The PDK used here is ASAP7 with modified .lib files: the timing, capacitance and power values were changed, while the .lef, .gds and wire RC files are unchanged. All results below are for the modified .lib, and differ from what the original PDK gives.

[src/rtl/latch_bank.sv]
// CH independent W-bit channels that follow, capture-and-lock or OR-accumulate their data under one global mode.
// One-cycle registered latency on Q/V/OVF; no backpressure, every cycle accepts new inputs.
module latch_bank #(
   parameter int W  = 8,
   parameter int CH = 4
) (
   input  logic            CLK,
   input  logic            R,
   input  logic [1:0]      MODE,
   input  logic [CH*W-1:0] D,
   input  logic [CH-1:0]   E,
   input  logic [CH-1:0]   S,
   input  logic [CH-1:0]   REL,
   output logic [CH*W-1:0] Q,
   output logic [CH-1:0]   V,
   output logic [CH-1:0]   OVF
);

   typedef enum logic [1:0] {
      M_TRANS  = 2'b00,
      M_CAP    = 2'b01,
      M_STICKY = 2'b10,
      M_HOLD   = 2'b11
   } mode_t;

   typedef enum logic {
      OPEN = 1'b0,
      HELD = 1'b1
   } state_t;

   state_t st [CH];

   always_ff @(posedge CLK) begin
      if (!R) begin
         Q   <= '0;
         V   <= '0;
         OVF <= '0;
         for (int i = 0; i < CH; i++) st[i] <= OPEN;
      end else if (MODE != M_HOLD) begin
         for (int i = 0; i < CH; i++) begin
            if (MODE == M_CAP) begin
               // Set outranks release and overflow, and (re)locks the channel.
               if (E[i] && !S[i]) begin
                  Q[i*W +: W] <= '1;
                  V[i]        <= 1'b1;
                  st[i]       <= HELD;
               end else if (st[i] == HELD) begin
                  if (REL[i]) begin
                     st[i]  <= OPEN;
                     V[i]   <= 1'b0;
                     OVF[i] <= 1'b0;
                  end else if (E[i]) begin
                     OVF[i] <= 1'b1;
                  end
               end else if (E[i]) begin
                  Q[i*W +: W] <= D[i*W +: W];
                  V[i]        <= 1'b1;
                  st[i]       <= HELD;
               end
            end else begin
               // Outside capture the lock is dropped; OVF survives until reset or release.
               st[i] <= OPEN;
               V[i]  <= 1'b0;
               if (E[i] && !S[i])
                  Q[i*W +: W] <= '1;
               else if (E[i] && MODE == M_TRANS)
                  Q[i*W +: W] <= D[i*W +: W];
               else if (E[i])
                  Q[i*W +: W] <= Q[i*W +: W] | D[i*W +: W];
            end
         end
      end
   end

endmodule
[config.mk]
export PLATFORM = asap7
export DESIGN_NAME = latch_bank
export DESIGN_NICKNAME = d
export VERILOG_FILES = /design/src/rtl/latch_bank.sv
export SDC_FILE = /design/constraint.sdc
export NUM_CORES = 1
export LEC_CHECK = 0
export BC_NLDM_LIB_FILES = /design/modified/asap7sc7p5t_AO_RVT_FF_nldm_211120.lib /design/modified/asap7sc7p5t_INVBUF_RVT_FF_nldm_220122.lib /design/modified/asap7sc7p5t_OA_RVT_FF_nldm_211120.lib /design/modified/asap7sc7p5t_SIMPLE_RVT_FF_nldm_211120.lib /design/modified/asap7sc7p5t_SEQ_RVT_FF_nldm_220123.lib
export BUFFER_PORTS_ARGS = -buffer_cell BUFx2_ASAP7_75t_R
export CORE_ASPECT_RATIO = 0.8
export CORE_MARGIN = 0.75
export CORE_UTILIZATION = 55
export CORNER = BC
export CTS_BUF_LIST = BUFx8_ASAP7_75t_R BUFx16f_ASAP7_75t_R
export CTS_CLUSTER_DIAMETER = 30
export DETAILED_ROUTE_END_ITERATION = 10
export GPL_TIMING_DRIVEN = 0
export MAX_ROUTING_LAYER = M5
export PLACE_DENSITY = 0.88
export SLEW_MARGIN = 20
export SYNTH_ARGS = -nofsm -noshare
export SYNTH_HDL_FRONTEND = slang
export SYNTH_SLANG_ARGS = --single-unit
export TNS_END_PERCENT = 20
[constraint.sdc]
# times in ps, capacitances in fF
create_clock -name CLK -period 250 [get_ports CLK]
set_clock_uncertainty 15 [all_clocks]
set_input_delay 25 -clock CLK [delete_from_list [all_inputs] [get_ports CLK]]
set_output_delay 25 -clock CLK [all_outputs]
set_load 2 [all_outputs]
[asap7_excerpts/config.mk]
# Some lines of asap7/config.mk
# A value set with ?= is a default, which the design's own settings replace.
export DONT_USE_CELLS          = *x1p*_ASAP7* *xp*_ASAP7*
export DONT_USE_CELLS          += SDF* ICG*
export MIN_ROUTING_LAYER       ?= M2
export MIN_CLK_ROUTING_LAYER   ?= M4
export MAX_ROUTING_LAYER       ?= M7
[asap7_excerpts/tech.lef]
# Some lines of asap7/lef/asap7_tech_1x_201209.lef
LAYER M1
  TYPE ROUTING ;
  DIRECTION VERTICAL ;
  PITCH 0.036 ;
  WIDTH 0.018 ;
END M1
LAYER M2
  TYPE ROUTING ;
  DIRECTION HORIZONTAL ;
  WIDTH 0.018 ;
  PITCH 0.045 0.036 ;
END M2
LAYER M3
  TYPE ROUTING ;
  DIRECTION VERTICAL ;
  PITCH 0.036 ;
  WIDTH 0.018 ;
END M3
LAYER M4
  TYPE ROUTING ;
  DIRECTION HORIZONTAL ;
  PITCH 0.048 ;
  WIDTH 0.024 ;
END M4
LAYER M5
  TYPE ROUTING ;
  DIRECTION VERTICAL ;
  PITCH 0.048 ;
  WIDTH 0.024 ;
END M5
LAYER M6
  TYPE ROUTING ;
  DIRECTION HORIZONTAL ;
  PITCH 0.064 ;
  WIDTH 0.032 ;
END M6
LAYER M7
  TYPE ROUTING ;
  DIRECTION VERTICAL ;
  PITCH 0.064 ;
  WIDTH 0.032 ;
  TYPE ROUTING ;
  DIRECTION VERTICAL ;
END M7
# Some lines of asap7/lef/asap7sc7p5t_28_R_1x_220121a.lef
SITE asap7sc7p5t
  CLASS CORE ;
  SIZE 0.054 BY 0.270 ;
END asap7sc7p5t
[asap7_excerpts/setRC.tcl]
# Some lines of asap7/setRC.tcl
# kohm/um and fF/um, for estimates until the routed wires are extracted.
set_layer_rc -layer M2 -resistance 4.62311E-02 -capacitance 1.84542E-01
set_layer_rc -layer M3 -resistance 3.63251E-02 -capacitance 1.53955E-01
set_layer_rc -layer M4 -resistance 2.03083E-02 -capacitance 1.89434E-01
set_layer_rc -layer M5 -resistance 1.93005E-02 -capacitance 1.71593E-01
set_layer_rc -layer M6 -resistance 1.18619E-02 -capacitance 1.76146E-01
set_layer_rc -layer M7 -resistance 1.25311E-02 -capacitance 1.47030E-01
set_wire_rc -signal -resistance 3.23151E-02 -capacitance 1.73323E-01
set_wire_rc -clock -resistance 5.13971E-02 -capacitance 1.44549E-01
[asap7_excerpts/modified/cells.lib]
/* modified .lib: these are not the original PDK's values */
/* Excerpt of the modified library that the flow read. It holds, for a selection of cell families,
   the type with the most total area after synthesis (run 1). It also covers part of the worst setup
   path after layout (run 1). Delay tables are given for some arcs of that path, cut to the rows and
   columns near its slews and loads. Where several tables fit an arc's edges, the slowest sets its
   delay; tables that set no delay on this path are left out. Further tables are examples, with
   their first few index points only. Units and nominal conditions, the same in each file, are given
   once. Other cells, attributes and tables are omitted. */
/* /design/modified/asap7sc7p5t_AO_RVT_FF_nldm_211120.lib (modified) */
library (asap7sc7p5t_AO_RVT_FF_nldm_211120) {
  delay_model : table_lookup;
  capacitive_load_unit (1,ff);
  leakage_power_unit : "1pW";
  time_unit : "1ps";
  voltage_unit : "1V";
  nom_voltage : 0.77;
  lu_table_template (delay_template_7x7_x1) {
    variable_1 : input_net_transition;
    variable_2 : total_output_net_capacitance;
  }
  power_lut_template (power_template_7x7_x1) {
    variable_1 : input_transition_time;
    variable_2 : total_output_net_capacitance;
  }
  cell (AO32x1_ASAP7_75t_R) {
    area : 0.11664;
    leakage_power () {
      value : 40.5247;
    }
    pin (Y) {
      direction : output;
      function : "(A1 * A2 * A3) + (B1 * B2)";
      max_capacitance : 46.08;
      timing () {
        related_pin : "B1";
        timing_sense : positive_unate;
        timing_type : combinational;
        when : "(A1 * A2 * !A3 * B2)";
        cell_rise (delay_template_7x7_x1) {
          index_1 ("10, 20, 40");
          index_2 ("0.72, 1.44, 2.88");
          values ( \
            "22.7208, 26.1609, 31.9216", \
            "26.0296, 29.4635, 35.2197", \
            "31.1085, 34.6235, 40.5325" \
          );
        }
      }
      internal_power () {
        related_pin : "B2";
        when : "(!A1 * !A2 * !A3 * B1)";
        rise_power (power_template_7x7_x1) {
          index_1 ("5, 10, 20");
          index_2 ("0.72, 1.44, 2.88");
          values ( \
            "0.08198, 0.0849624, 0.0883468", \
            "0.0796471, 0.082421, 0.0857795", \
            "0.0773653, 0.0783764, 0.0821942" \
          );
        }
      }
    }
    pin (A1) {
      direction : input;
      capacitance : 0.41139;
    }
    pin (A2) {
      direction : input;
      capacitance : 0.347605;
    }
    pin (A3) {
      direction : input;
      capacitance : 0.382912;
    }
    pin (B1) {
      direction : input;
      capacitance : 0.359573;
    }
    pin (B2) {
      direction : input;
      capacitance : 0.327886;
    }
  }
}
/* /design/modified/asap7sc7p5t_INVBUF_RVT_FF_nldm_220122.lib (modified) */
library (asap7sc7p5t_INVBUF_RVT_FF_nldm_211120) {
  lu_table_template (delay_template_7x7_x1) {
    variable_1 : input_net_transition;
    variable_2 : total_output_net_capacitance;
  }
  power_lut_template (power_template_7x7_x1) {
    variable_1 : input_transition_time;
    variable_2 : total_output_net_capacitance;
  }
  cell (BUFx2_ASAP7_75t_R) {
    area : 0.0729;
    leakage_power () {
      value : 34.7914;
    }
    pin (Y) {
      direction : output;
      function : "A";
      max_capacitance : 92.16;
      internal_power () {
        related_pin : "A";
        rise_power (power_template_7x7_x1) {
          index_1 ("5, 10");
          index_2 ("1.44, 2.88");
          values ( \
            "0.245585, 0.256792", \
            "0.238234, 0.247992" \
          );
        }
      }
    }
    pin (A) {
      direction : input;
      capacitance : 0.450093;
    }
  }
  cell (BUFx3_ASAP7_75t_R) {
    area : 0.08748;
    pin (Y) {
      direction : output;
      function : "A";
      max_capacitance : 92.16;
      timing () {
        related_pin : "A";
        timing_sense : positive_unate;
        timing_type : combinational;
        cell_rise (delay_template_7x7_x1) {
          index_1 ("5, 10, 20, 40");
          index_2 ("1.44, 2.88");
          values ( \
            "9.62725, 11.0147", \
            "10.8961, 12.2654", \
            "13.1352, 14.5208", \
            "16.0995, 17.5367" \
          );
        }
      }
    }
    pin (A) {
      direction : input;
      capacitance : 0.54094;
    }
  }
  cell (INVx1_ASAP7_75t_R) {
    area : 0.04374;
    leakage_power () {
      value : 20.222;
    }
    pin (Y) {
      direction : output;
      function : "!A";
      max_capacitance : 46.08;
      timing () {
        related_pin : "A";
        timing_sense : negative_unate;
        timing_type : combinational;
        cell_rise (delay_template_7x7_x1) {
          index_1 ("20, 40");
          index_2 ("1.44, 2.88");
          values ( \
            "12.9412, 18.0032", \
            "17.2325, 24.0136" \
          );
        }
      }
    }
    pin (A) {
      direction : input;
      capacitance : 0.64953;
    }
  }
}
/* /design/modified/asap7sc7p5t_OA_RVT_FF_nldm_211120.lib (modified) */
library (asap7sc7p5t_OA_RVT_FF_nldm_211120) {
  lu_table_template (delay_template_7x7_x1) {
    variable_1 : input_net_transition;
    variable_2 : total_output_net_capacitance;
  }
  cell (OA211x2_ASAP7_75t_R) {
    area : 0.11664;
    leakage_power () {
      value : 76.909;
    }
    pin (Y) {
      direction : output;
      function : "(A1 * B * C) + (A2 * B * C)";
      max_capacitance : 92.16;
    }
    pin (A1) {
      direction : input;
      capacitance : 0.454579;
    }
    pin (A2) {
      direction : input;
      capacitance : 0.479152;
    }
    pin (B) {
      direction : input;
      capacitance : 0.367094;
    }
    pin (C) {
      direction : input;
      capacitance : 0.375699;
    }
  }
  cell (OA21x2_ASAP7_75t_R) {
    area : 0.10206;
    pin (Y) {
      direction : output;
      function : "(A1 * B) + (A2 * B)";
      max_capacitance : 92.16;
      timing () {
        related_pin : "A2";
        timing_sense : positive_unate;
        timing_type : combinational;
        cell_rise (delay_template_7x7_x1) {
          index_1 ("5, 10, 20");
          index_2 ("1.44, 2.88, 5.76");
          values ( \
            "17.4964, 20.4168, 25.4434", \
            "19.0815, 22.0013, 27.0224", \
            "22.2166, 25.1289, 30.1522" \
          );
        }
      }
    }
    pin (A1) {
      direction : input;
      capacitance : 0.51942;
    }
    pin (A2) {
      direction : input;
      capacitance : 0.544732;
    }
    pin (B) {
      direction : input;
      capacitance : 0.53451;
    }
  }
}
/* /design/modified/asap7sc7p5t_SIMPLE_RVT_FF_nldm_211120.lib (modified) */
library (asap7sc7p5t_SIMPLE_RVT_FF_nldm_250407) {
  lu_table_template (delay_template_7x7) {
    variable_1 : input_net_transition;
    variable_2 : total_output_net_capacitance;
  }
  cell (AND3x1_ASAP7_75t_R) {
    area : 0.08748;
    cell_leakage_power : 38.6894;
    leakage_power () {
      value : 38.6894;
    }
    pin (Y) {
      direction : output;
      function : "(A * B * C)";
      max_capacitance : 46.08;
      timing () {
        related_pin : "A";
        timing_sense : positive_unate;
        timing_type : combinational;
        cell_rise (delay_template_7x7) {
          index_1 ("20, 40");
          index_2 ("0.72, 1.44");
          values ( \
            "21.0374, 23.7988", \
            "24.6554, 27.4445" \
          );
        }
      }
    }
    pin (A) {
      direction : input;
      capacitance : 0.640256;
    }
    pin (B) {
      direction : input;
      capacitance : 0.600198;
    }
    pin (C) {
      direction : input;
      capacitance : 0.632509;
    }
  }
  cell (NAND2x1_ASAP7_75t_R) {
    area : 0.08748;
    cell_leakage_power : 29.2091;
    leakage_power () {
      value : 29.2091;
    }
    pin (Y) {
      direction : output;
      function : "(!A) + (!B)";
      max_capacitance : 46.08;
      timing () {
        related_pin : "A";
        timing_sense : negative_unate;
        timing_type : combinational;
        cell_rise (delay_template_7x7) {
          index_1 ("5, 10, 20");
          index_2 ("0.72, 1.44");
          values ( \
            "10.2365, 12.8795", \
            "12.4001, 15.0588", \
            "16.2285, 19.392" \
          );
        }
      }
    }
    pin (A) {
      direction : input;
      capacitance : 1.03582;
    }
    pin (B) {
      direction : input;
      capacitance : 1.03733;
    }
  }
  cell (OR3x1_ASAP7_75t_R) {
    area : 0.08748;
    cell_leakage_power : 30.5788;
    leakage_power () {
      value : 30.5788;
    }
    pin (Y) {
      direction : output;
      function : "(A) + (B) + (C)";
      max_capacitance : 46.08;
      timing () {
        related_pin : "A";
        timing_sense : positive_unate;
        timing_type : combinational;
        cell_rise (delay_template_7x7) {
          index_1 ("5, 10");
          index_2 ("0.72, 1.44");
          values ( \
            "9.18669, 11.1008", \
            "10.4808, 12.3974" \
          );
        }
      }
    }
    pin (A) {
      direction : input;
      capacitance : 0.601399;
    }
    pin (B) {
      direction : input;
      capacitance : 0.564132;
    }
    pin (C) {
      direction : input;
      capacitance : 0.594567;
    }
  }
}
/* /design/modified/asap7sc7p5t_SEQ_RVT_FF_nldm_220123.lib (modified) */
library (asap7sc7p5t_SEQ_RVT_FF_nldm_220123) {
  lu_table_template (delay_template_7x7) {
    variable_1 : input_net_transition;
    variable_2 : total_output_net_capacitance;
  }
  power_lut_template (passive_power_template_7x1) {
    variable_1 : input_transition_time;
  }
  cell (DFFHQNx1_ASAP7_75t_R) {
    area : 0.2916;
    leakage_power () {
      value : 61.7862;
    }
    pin (QN) {
      direction : output;
      function : "IQN";
      max_capacitance : 46.08;
      timing () {
        related_pin : "CLK";
        timing_sense : non_unate;
        timing_type : rising_edge;
        cell_fall (delay_template_7x7) {
          index_1 ("10, 20, 40");
          index_2 ("1.44, 2.88, 5.76");
          values ( \
            "42.9147, 49.5592, 59.7471", \
            "46.0381, 52.6756, 62.8668", \
            "50.5474, 57.1835, 67.3745" \
          );
        }
      }
    }
    pin (CLK) {
      direction : input;
      capacitance : 0.469809;
      internal_power () {
        when : "(!D * !QN)";
        fall_power (passive_power_template_7x1) {
          index_1 ("5, 10");
          values ( \
            "0.751836, 0.745767" \
          );
        }
      }
    }
    pin (D) {
      direction : input;
      capacitance : 0.559215;
    }
    ff (IQN,IQNN) {
      clocked_on : "CLK";
      next_state : "!D";
    }
  }
}
Results with the modified .lib:
Word-level counts from Yosys, hierarchy flattened
Memories as Yosys holds them, arrays and structs flattened.
Cells that the tools add are included.
{"block": "classes", "n_addsub": 0, "multipliers": 0, "div_mod_pow": 0, "magnitude_cmp": 0, "n_eq_ne": 18, "shifts": 0, "muxes": 149, "n_bitwise": 24, "reduce_logical": 33}
{"op": "8-bit two-way mux", "n": 28}
{"op": "1-bit two-way mux", "n": 121}
{"op": "8-bit OR", "n": 4}
{"op": "4-bit inequality test (second input constant)", "n": 7}
{"op": "3-bit inequality test (second input constant)", "n": 7}
{"op": "5-bit AND reduction", "n": 4}
{"op": "1-bit OR", "n": 16}
{"op": "4-bit AND reduction", "n": 4}
{"op": "3-bit AND reduction", "n": 4}
{"op": "3-bit nonzero test", "n": 4}
{"op": "1-bit logical AND", "n": 8}
{"op": "2-bit nonzero test", "n": 4}
{"op": "1-bit zero test", "n": 4}
{"op": "4-bit by 2-bit inequality test with 1-bit output (second input constant)", "n": 1}
{"op": "1-bit NOT", "n": 4}
{"op": "3-bit by 2-bit inequality test with 1-bit output (second input constant)", "n": 1}
{"op": "2-bit by 1-bit equality test with 1-bit output (second input constant)", "n": 1}
{"op": "2-bit zero test", "n": 1}
{"op": "2-bit inequality test (second input constant)", "n": 1}
{"block": "totals", "regBits": 40, "latch_bits": 0, "ram_bits": 4, "romBits": 0, "output_inout_bits": 40, "elab_cells": 237, "mem_count": 1}
{"memory": "st", "words": 4, "word_bits": 1, "rd": 4, "rd_ports_with_merged_regs": 0, "write_ports": 4, "line_no": "31", "text": "state_t st [CH];"}

Longest topological paths before layout
Gate-level depths: netlist (run 1).
{"block": "depth", "depth_word": 11, "ltp_mapped": 6, "depth_no_buf": 4}

Worst setup path before layout (run 1)
OpenSTA, ideal clock, no wires.
{"block": "synth_path", "path_type": "register to register", "from": "memory st[0] (netlist bit)", "to": "register Q[0]", "arrival_ps": 136.5, "required_time_ps": 218.0, "slack_ps": 81.5, "stages_incl_launch_ff": 6, "path_cell_list": "DFFHQNx1 -> INVx1 -> AND3x1 -> OA21x2 -> AO32x1 -> BUFx3"}
{"element": "start: declaration", "line_no": "31"}
{"element": "end signal: indexed assignment", "line_no": "56", "text": "Q[i*W +: W] <= D[i*W +: W];"}
{"element": "end signal: indexed assignment", "line_no": "67", "text": "Q[i*W +: W] <= D[i*W +: W];"}
{"element": "end signal: indexed assignment", "line_no": "69", "text": "Q[i*W +: W] <= Q[i*W +: W] | D[i*W +: W];"}
{"element": "end: declaration", "line_no": "14", "text": "output logic [CH*W-1:0] Q,"}

Use of the excerpt's cells after synthesis (run 1)
{"cell": "DFFHQNx1", "n": 44, "total_area_um2": 12.830}
{"cell": "AO32x1", "n": 33, "total_area_um2": 3.849}
{"cell": "BUFx2", "n": 36, "total_area_um2": 2.624}
{"cell": "INVx1", "n": 50, "total_area_um2": 2.187}
{"cell": "OA211x2", "n": 10, "total_area_um2": 1.166}
{"cell": "BUFx3", "n": 12, "total_area_um2": 1.050}
{"cell": "AND3x1", "n": 9, "total_area_um2": 0.787}
{"cell": "OA21x2", "n": 7, "total_area_um2": 0.714}
{"cell": "OR3x1", "n": 5, "total_area_um2": 0.437}
{"cell": "NAND2x1", "n": 4, "total_area_um2": 0.350}
{"cell": "types not in the excerpt (10)", "n": 61, "total_area_um2": 5.497}
{"cell": "all cells", "n": 271, "total_area_um2": 31.493}

Slew, load and delay along the final worst setup path (run 1)
Loads are pin plus wire capacitance. Wire resistance can move a delay away from a plain table lookup.
{"block": "layout_launch", "path_type": "register to register", "launch_clock_arrival_ps": 30.2}
{"cell": "DFFHQNx1", "arc": "CLK->QN", "edges": "rise->fall", "wire_delay_in_ps": 0.0, "input_slew_ps": 11.4, "output_load_fF": 3.24, "cell_delay_ps": 51.1, "out_arrival_ps": 81.3}
{"cell": "INVx1", "arc": "A->Y", "edges": "fall->rise", "wire_delay_in_ps": 0.4, "input_slew_ps": 31.1, "output_load_fF": 2.19, "cell_delay_ps": 18.4, "out_arrival_ps": 100.0}
{"cell": "AND3x1", "arc": "A->Y", "edges": "rise->rise", "wire_delay_in_ps": 0.1, "input_slew_ps": 23.4, "output_load_fF": 0.58, "cell_delay_ps": 21.1, "out_arrival_ps": 121.2}
{"cell": "OA21x2", "arc": "A2->Y", "edges": "rise->rise", "wire_delay_in_ps": 0.0, "input_slew_ps": 8.9, "output_load_fF": 4.11, "cell_delay_ps": 23.6, "out_arrival_ps": 144.9}
{"cell": "AO32x1", "arc": "B1->Y", "edges": "rise->rise", "wire_delay_in_ps": 0.5, "input_slew_ps": 19.5, "output_load_fF": 0.78, "cell_delay_ps": 26.1, "out_arrival_ps": 171.5}
{"cell": "BUFx3", "arc": "A->Y", "edges": "rise->rise", "wire_delay_in_ps": 0.1, "input_slew_ps": 12.7, "output_load_fF": 0.61, "cell_delay_ps": 10.7, "out_arrival_ps": 182.3}
{"block": "layout_capture", "arrival_ps": 182.3, "required_time_ps": 256.7, "slack_ps": 74.4}

Results with the modified .lib:
==> impl_results.md, run 1 <==
- DR WL M3: 290 um
- DRC: 0
- CTS max path bufs: 2
- Synthesized flop and latch total: 44
- Leakage: 0.0107 uW
- Post-Syn Area: 31.5 sq um
- Port bufs: 87
- Mean post-synth cell area: 0.116 sq um
- CP Class: reg -> reg
- Post-place instance area: 39.2 sq um
- Final Util: 0.740
- Hold_buf cts: 0
- Final wirelength: 657 um
- H-tree Lvls: 2
- Switching part of the total: 0.235
- Via density: 6.34
- Clk Tree Root Cell: BUFx8
- Min-delay worst type: in -> reg
- Die width: 9.96 um
- Detail Route Antenna Nets: 0
- Worst setup EP type: register
- Sw power: 152 uW
- Clock transition at the registers of the reported paths: 11 ps
- Relative slew slack: 0.888
- Sequential Power Share: 0.473
- First-pass iteration count of the detailed router: 4
- Clk pwr share: 0.318
- N_diodes: 0
- Gpl congestion: 0.593
- Syn_nets: 319
- Clock Sinks: 44
- Row count: 24
- Ys Warns: 1
- CORE AREA: 54.6 sq um
- Hold Path Origin: MODE[0]
- Post-CTS setup buffer count: 0
- Total power: 647 uW
- Commonest non-fill, non-tap cell in the layout: BUFx2
- Gate power share: 0.209
- First-pass GRT wire length: 1050 um
- Status: complete, no violations
- Die ar.: 82.3 sq um
- Syn Inst Count: 271
- Post-synthesis sequential area ratio: 0.407
- Routed length on M2: 251 um
- Max-Cap Viols: 0
- DR vias: 2625
- Final nets: 413
- Post-synth cell types: 20
- Area delta synth->final: 28.3%
- Min Hold Slack: 10.4 ps
- Setup TNS: 0 ps
- Fraction of layout cells with a size suffix above 1: 0.484
- Clock Latency Late Sink: 30 ps
- Crit path time final: 176 ps
- Vias in the first global route: 2539
- Wire per inst: 1.59 um
- CP Data Required Time: 257 ps
- CTS tree: built
- Crit path launch: st[0]
- Startpoint types: register
- CTS resizes: 0
- Worst Tran Pin Value: 35.8 ps
- Setup violations, final: 0
- Crit Reg-Reg Startpoint: st[0]
- Most frequent cells in the layout: BUFx2, INVx1, DFFHQNx1
- Power per cell area: 16000 nW/um^2
- Starting Density: 0.577
- Cts bufs inserted: 5
- DR WL M4: 67 um
- Die H: 8.27 um
- Starting DRT DRC Count: 54
- Internal: 495 uW
- Peak VDD IR: 4.56 mV
- Grt total ovfl: 0
- Fmax: 5.69 GHz
- HPWL after DPL: 501 um
- Worst EP arrival: 182 ps
- Final instance area: 40.4 sq um
- Hold Violations, Final: 0
- Slew Limit Fails: 0
- Largest net degree at the start of global routing: 14
- Crit-path max FO: 8
- RSZ-0062 raised after global routing: false
- Tcrit/Tclk final: 0.702
- I/O pin count: 88
- Total track usage: 0.130
-- sequential cells by signal (all words and copies together) (netlist names) --
| register | count |
|---|---|
| V | 4 |
| st | 4 |
| Q | 32 |
| OVF | 4 |
-- per-stage QoR --
stage	worst slack, ps	instances
4_1_cts	77.3	414
5_1_grt	71.4	414
3_5_place_dp	71.9	406
6_report	74.4	414
3_3_place_gp	73.3	406
2_1_floorplan	81.5	271
-- cell families (layout without fill, tap and decap cells) --
logic type	count (synthesis)	in the layout	share of synthesized area
buffers and inverters	103	198	0.198
flip-flops	44	44	0.407
AO/OA/AOI/OAI	91	91	0.299
AND/OR/NAND/NOR	33	33	0.0963
-- final timing paths --
path / slack [ps] / end / depth (start not counted)
setup / recovery: 74 / Q[6] / 5
hold / removal: 10 / V[0] / 3
setup reg to reg: 74 / Q[6] / 5
hold reg to reg: 45 / Q[0] / 3
-- power by group through the flow --
stage	sequential, uW	combinational (uW)	clock, uW
6_report	306	135	206
5_1_grt	307	142	214
4_1_cts	307	136	206
3_5_place_dp	314	135	0
3_3_place_gp	313	134	0
2_1_floorplan	313	85.5	0
-- metal layers --
| layer | up-vias | share of wire | global-route usage |
|---|---|---|---|
| M1 | 1091 | - | - |
| M5 | 0 | 0.072 | 0.0528 |
| M7 | - | 0 | - |
| M2 | 1300 | 0.38 | 0.215 |
| M3 | 178 | 0.44 | 0.185 |
| M6 | 0 | 0 | - |
| M4 | 56 | 0.10 | 0.0383 |
-- worst max-delay path: stages, from the launching register on --
cell and delay [ps]:
DFFHQNx1 51, INVx1 18, AND3x1 21, OA21x2 24
AO32x1 26, BUFx3 11
-- layout make-up --
class / count / area [sq um]
fillers: 316 / 14.2
well taps: 48 / 1.40
plain buffers: 49 / 3.79
clock buffers: 6 / 1.05
multi-input cells: 124 / 12.4
flip-flops and latches: 44 / 12.8
repair buffers: 87 / 6.34
clock inverters: 2 / 0.117
inverters: 54 / 2.43
-- cells in the mapped netlist --
library cell,n,share of area
INVx1,50,0.069
DFFHQNx1,44,0.41
AO21x1,37,0.10
BUFx2,36,0.083
AO32x1,33,0.12
BUFx3,12,0.033
OA211x2,10,0.037
AND3x1,9,0.025
AND2x2,8,0.022
OA21x2,7,0.023
OR3x1,5,0.014
NAND2x1,4,0.011
AND4x1,3,0.0097
AO21x2,3,0.0097
INVx2,3,0.0056
OR4x1,3,0.0097
AO22x1,1,0.0042
BUFx4f,1,0.0037
INVx3,1,0.0023
NAND2x2,1,0.0046
No activity file was read; power rests on OpenSTA's default activity.
==> inputs of run 2 (changes only) <==
--- a/config.mk
+++ b/config.mk
@@ -9,14 +9,14 @@
 export BUFFER_PORTS_ARGS = -buffer_cell BUFx2_ASAP7_75t_R
 export CORE_ASPECT_RATIO = 0.8
 export CORE_MARGIN = 0.75
-export CORE_UTILIZATION = 55
+export CORE_UTILIZATION = 46
 export CORNER = BC
 export CTS_BUF_LIST = BUFx8_ASAP7_75t_R BUFx16f_ASAP7_75t_R
 export CTS_CLUSTER_DIAMETER = 30
 export DETAILED_ROUTE_END_ITERATION = 10
 export GPL_TIMING_DRIVEN = 0
 export MAX_ROUTING_LAYER = M5
-export PLACE_DENSITY = 0.88
+export PLACE_DENSITY = 0.79
 export SLEW_MARGIN = 20
 export SYNTH_ARGS = -nofsm -noshare
 export SYNTH_HDL_FRONTEND = slang
==> constraint.sdc (replaced) <==
# times in ps, capacitances in fF
create_clock -name CLK -period 160 [get_ports CLK]
set_clock_uncertainty 15 [all_clocks]
set_input_delay 16 -clock CLK [delete_from_list [all_inputs] [get_ports CLK]]
set_output_delay 16 -clock CLK [all_outputs]
set_load 2 [all_outputs]
Results with the modified .lib:
==> impl_results.md, run 2 (synthesis results as in run 1) <==
- Status: finished, violations left
- Failing checks: setup timing
- Leakage: 0.0109 uW (+1.3%)
- Relative slew slack: 0.911 (+0.0226)
- Final Util: 0.600 (-0.140)
- CP Class: reg -> reg
- Area delta synth->final: 28.2% (about the same)
- Crit-path max FO: 6 (-2)
- Peak VDD IR: 6.06 mV (+33%)
- First-pass iteration count of the detailed router: 4 (unchanged)
- Slew Limit Fails: 0 (unchanged)
- Hold Violations, Final: 0 (unchanged)
- Clk Tree Root Cell: BUFx8
- Setup ws final: -8.20 ps (-82.6 ps)
- CTS tree: built
- Die width: 10.8 um (+7.9%)
- Total track usage: 0.119 (-0.0108)
- Most frequent cells in the layout: BUFx2, INVx1, DFFHQNx1
- Port bufs: 87 (unchanged)
- Startpoint types: register
- Clock Sinks: 44 (unchanged)
- Gpl congestion: 0.598 (+0.74%)
- I/O pin count: 88 (unchanged)
- Wire per inst: 1.67 um (+5.3%)
- Detail Route Antenna Nets: 0 (unchanged)
- Fraction of layout cells with a size suffix above 1: 0.478 (-0.00583)
- Starting DRT DRC Count: 81 (+50%)
- Largest net degree at the start of global routing: 14 (unchanged)
- Starting Density: 0.468 (-0.109)
- Setup violations, final: 22 (+22)
- DRC: 0 (unchanged)
- CP Data Required Time: 170 ps (-87 ps)
- Area of the multi-input gates: 12.5 sq um (+0.12%)
- Setup TNS: -99.0 ps (-99.0 ps)
- Clock Latency Late Sink: 29 ps (about the same)
- Commonest non-fill, non-tap cell in the layout: BUFx2
- First-pass GRT wire length: 1120 um (+6.5%)
- HPWL after DPL: 509 um (+1.7%)
- Max-Cap Viols: 0 (unchanged)
- Via density: 6.47 (+2.1%)
- Tcrit/Tclk final: 1.05 (+0.349)
- Worst EP arrival: 178 ps (-4 ps)
- RSZ-0062 raised after global routing: true
- Power per cell area: 25600 nW/um^2 (+60%)
- Worst Tran Pin Value: 28.6 ps (-7.24 ps)
- Final wirelength: 692 um (+5.3%)
- Min-delay worst type: in -> reg
- Cts bufs inserted: 5 (unchanged)
- Vias in the first global route: 2639 (+3.9%)
- H-tree Lvls: 2 (unchanged)
- Worst setup EP type: register
- CORE AREA: 67.3 sq um (+23%)
- CTS max path bufs: 2 (unchanged)
- # fillers: 413 (+31%)
- N_diodes: 0 (unchanged)
- Hold_buf cts: 0 (unchanged)
- DR vias: 2679 (+2.1%)
- Fmax: 5.95 GHz (+4.4%)
- Most flops, register: Q
- Row count: 27 (+13%)
- Sequential Area: 12.8 sq um (unchanged)
- Grt total ovfl: 0 (unchanged)
- Crit path time final: 168 ps (-7.43 ps)
- Die ar.: 95.7 sq um (+16%)
- Clock transition at the registers of the reported paths: 10 ps (about the same)
- Number of flip-flops in the largest register: 32 (unchanged)
- Die H: 8.90 um (+7.6%)
- Final nets: 407 (-1.5%)
run 2: cell count changes in the layout (fill, tap and decap cells not counted), sizes merged:
cell	delta
INV	-1
BUF	-5
run 2: power by group:
part	leakage [uW]	internal [uW]	total, uW	switching (uW)
combinational	0.00749	109	204	95.1
sequential	0.00292	470	478	8.37
clock	0.000457	218	351	133
total	0.0109	797	1030	236
run 2: layout make-up:
cell class	count	share of cell area
Buffer	35	0.0682
Clock buffer	7	0.0303
Clock inverter	1	0.00181
Inverter	54	0.0603
Multi-Input combinational cell	124	0.308
Sequential cell	44	0.318
Tap cell	54	0.0390
Timing Repair Buffer	95	0.174
run 2: timing repair:
| item | 4_1_cts | 5_1_grt |
|---|---|---|
| setup buffers | 4 | 4 |
| resized for setup | 7 | 0 |
| pin swaps | 16 | 14 |
| setup endpoints to repair | 32 | 31 |
| hold endpoints to repair | 0 | 0 |
run 2: worst paths after layout:
| check | from | endpoint | slack [ps] | depth (start not counted) |
|---|---|---|---|---|
| worst max-delay path | st[2] | Q[21] | -8 | 4 |
| worst min-delay path | MODE[0] | V[0] | 0.8 | 3 |
| worst max register to register | st[2] | Q[21] | -8 | 4 |
| worst min register to register | Q[28] | Q[28] | 35 | 2 |
run 2: metal layers:
metal | wire length [um] | track usage
M2 | 275 | 0.200
M4 | 69 | 0.0382
M7 | 0 | -
M6 | 0 | -
M5 | 44 | 0.0417
M3 | 303 | 0.170
run 2: stage by stage:
step	cell area [sq um]	total power (uW)	setup WS (ps)	hold WS (ps)	cells
after floorplan	31.5	623	-5.44	15.8	271
after global placement	39.4	699	-13.5	32.0	412
after detailed placement	39.4	702	-14.4	32.5	412
after CTS	40.8	1040	-9.45	0.471	419
after global routing	40.4	1060	-9.42	1.54	414
final	40.4	1030	-8.20	0.796	414
run 2: worst max-delay path, stage by stage, from the launching register on:
cell and delay [ps]:
DFFHQNx1 49, OA211x2 32, AO21x2 29, AO32x1 28, BUFx3 11
==> inputs of run 3 (changes only) <==
--- a/config.mk
+++ b/config.mk
@@ -8,7 +8,7 @@
 export BC_NLDM_LIB_FILES = /design/modified/asap7sc7p5t_AO_RVT_FF_nldm_211120.lib /design/modified/asap7sc7p5t_INVBUF_RVT_FF_nldm_220122.lib /design/modified/asap7sc7p5t_OA_RVT_FF_nldm_211120.lib /design/modified/asap7sc7p5t_SIMPLE_RVT_FF_nldm_211120.lib /design/modified/asap7sc7p5t_SEQ_RVT_FF_nldm_220123.lib
 export BUFFER_PORTS_ARGS = -buffer_cell BUFx2_ASAP7_75t_R
 export CORE_ASPECT_RATIO = 0.8
-export CORE_MARGIN = 0.75
+export CORE_MARGIN = 0.5
 export CORE_UTILIZATION = 46
 export CORNER = BC
 export CTS_BUF_LIST = BUFx8_ASAP7_75t_R BUFx16f_ASAP7_75t_R
Results with the modified .lib:
==> impl_results.md, run 3 (synthesis results as in run 1) <==
- Status: finished, violations left
- Failing checks: setup timing
- Row count: 27 (unchanged)
- Clock Latency Late Sink: 30 ps (about the same)
- Largest net degree at the start of global routing: 14 (unchanged)
- Die width: 10.3 um (-4.7%)
- Setup violations, final: 18 (-18%)
- Clk Tree Root Cell: BUFx8
- HPWL after DPL: 494 um (-3.0%)
- Clk pwr share: 0.340 (about the same)
- DR WL M4: 63 um (-8.7%)
- Max-Cap Viols: 0 (unchanged)
- Die H: 8.40 um (-5.6%)
- Die ar.: 86.1 sq um (-10%)
- Power per cell area: 25500 nW/um^2 (-0.33%)
- Crit-path leading delay family: compound AO/OA/AOI/OAI gates
- First-pass GRT wire length: 1090 um (-2.5%)
- Grt total ovfl: 0 (unchanged)
- Min-delay worst type: in -> reg
- Crit-path max FO: 8 (+2)
- I/O pin count: 88 (unchanged)
- DRC: 0 (unchanged)
- CORE AREA: 66.9 sq um (-0.58%)
- DR vias: 2717 (+1.4%)
- Setup ws final: -8.61 ps (-0.416 ps)
- DR WL M3: 318 um (+5.0%)
- Detail Route Antenna Nets: 0 (unchanged)
- Placed cells: 412 (unchanged)
- # fillers: 430 (+4.1%)
- CP Data Required Time: 169 ps (about the same)
- Fin cells: 414 (unchanged)
- Internal: 795 uW (-0.19%)
- Relative slew slack: 0.909 (-0.00138)
- CP Class: reg -> reg
- Leakage: 0.0109 uW (+0.52%)
- Port bufs: 87 (unchanged)
- Commonest non-fill, non-tap cell in the layout: BUFx2
- Wire per inst: 1.64 um (-1.6%)
- Sw power: 236 uW (about the same)
- WP buf/inv: 1 (unchanged)
- Area of the multi-input gates: 12.5 sq um (unchanged)
- N_diodes: 0 (unchanged)
- Worst setup EP type: register
- Sequential Power Share: 0.463 (about the same)
- Hold Violations, Final: 0 (unchanged)
- Gpl congestion: 0.560 (-6.3%)
- Clock Sinks: 44 (unchanged)
- Sequential Area: 12.8 sq um (unchanged)
- Startpoint types: register
- Clock transition at the registers of the reported paths: 12 ps (+2 ps)
- Gate power share: 0.196 (about the same)
- Worst Tran Pin Value: 29.0 ps (+0.443 ps)
- H-tree Lvls: 2 (unchanged)
- Final nets: 407 (unchanged)
- Routed length on M2: 263 um (-4.4%)
- Switching part of the total: 0.229 (+0.000354)
- Cts bufs inserted: 5 (unchanged)
- Area delta synth->final: 28.5%
- Via density: 6.56 (+1.4%)
- Number of flip-flops in the largest register: 32 (unchanged)
- Most frequent cells in the layout: BUFx2, INVx1, DFFHQNx1
- Total track usage: 0.131 (+0.0119)
- Pre-CTS setup slack: -14.8 ps (-0.343 ps)
- Most flops, register: Q
- Crit path time final: 169 ps (+0.416 ps)
- CP max stage cell: DFFHQNx1
- Peak VDD IR: 7.22 mV (+19%)
- Crit-path cells: OA211x2 > AO21x2 > AO32x1 > BUFx3
- CTS max path bufs: 2 (unchanged)
- Starting Density: 0.471 (+0.00275)
- CP peak stage delay: 46 ps (-2 ps)
- Worst EP arrival: 177 ps (about the same)
- Fmax: 5.93 GHz (-0.25%)
- RSZ-0062 raised after global routing: true
- First-pass iteration count of the detailed router: 2 (-2)
- Vias in the first global route: 2586 (-2.0%)
- Fraction of layout cells with a size suffix above 1: 0.478 (unchanged)
- CTS tree: built
- Tcrit/Tclk final: 1.05 (+0.00260)
- Slew Limit Fails: 0 (unchanged)
- Final wirelength: 681 um (-1.6%)
- Starting DRT DRC Count: 55 (-32%)
[run 3: area by class of cell]
class,count,area share
buffer,32,0.0620
clock buffer,7,0.0303
clock inverter,1,0.00180
inverter,54,0.0602
multi-input combinational,124,0.308
sequential,44,0.317
tap,54,0.0389
timing repair buffer,98,0.182
[run 3: power groups by stage]
stage               logic [uW]  clock network (uW)  registers, uW
detailed placement         211                   0            490
floorplan                  133                   0            489
global placement           209                   0            490
CTS                        210                 354            479
finish                     203                 351            478
global route               212                 364            479
[run 3: worst register-to-register path, stage by stage (launching register included)]
cell and delay, ps:
DFFHQNx1 46, OA211x2 32, AO21x2 30, AO32x1 29, BUFx3 11
[run 3: worst paths after layout]
path                start     to  slack [ps]  cells past startpoint
setup reg to reg    st[0]   Q[3]          -9                      4
setup / recovery    st[0]   Q[3]          -9                      4
hold reg to reg     Q[20]  Q[20]          35                      2
hold / removal    MODE[0]   V[0]         0.7                      3
[run 3: metal layers]
| metal | track usage | part of all wire | vias to the layer above |
|---|---|---|---|
| M7 | - | 0 | - |
| M6 | - | 0 | 0 |
| M5 | 0.0427 | 0.053 | 0 |
| M4 | 0.0341 | 0.093 | 57 |
| M3 | 0.188 | 0.47 | 174 |
| M2 | 0.232 | 0.39 | 1407 |
| M1 | - | - | 1079 |
[run 3: through the flow]
step / area [sq um] / hold slack, ps / setup TNS [ps] / util / power (uW)
after floorplan: 31.5 / 15.8 / -155 / - / 623
after global placement: 39.4 / 32.0 / -409 / 0.589 / 699
after detailed placement: 39.4 / 32.4 / -436 / 0.589 / 701
after CTS: 40.6 / 0.290 / -196 / 0.607 / 1040
after global routing: 40.5 / 1.17 / -177 / 0.605 / 1060
final: 40.5 / 0.697 / -98.8 / 0.605 / 1030
[run 3: what timing repair did]
| item | CTS | global route |
|---|---|---|
| gates resized for setup | 5 | 0 |
| setup buffers | 2 | 9 |
| pin swaps | 10 | 17 |
| cloned | 0 | 0 |
| endpoints found under the setup margin | 32 | 32 |
| hold endpoints to repair | 0 | 0 |
| hold buffers | 0 | 0 |
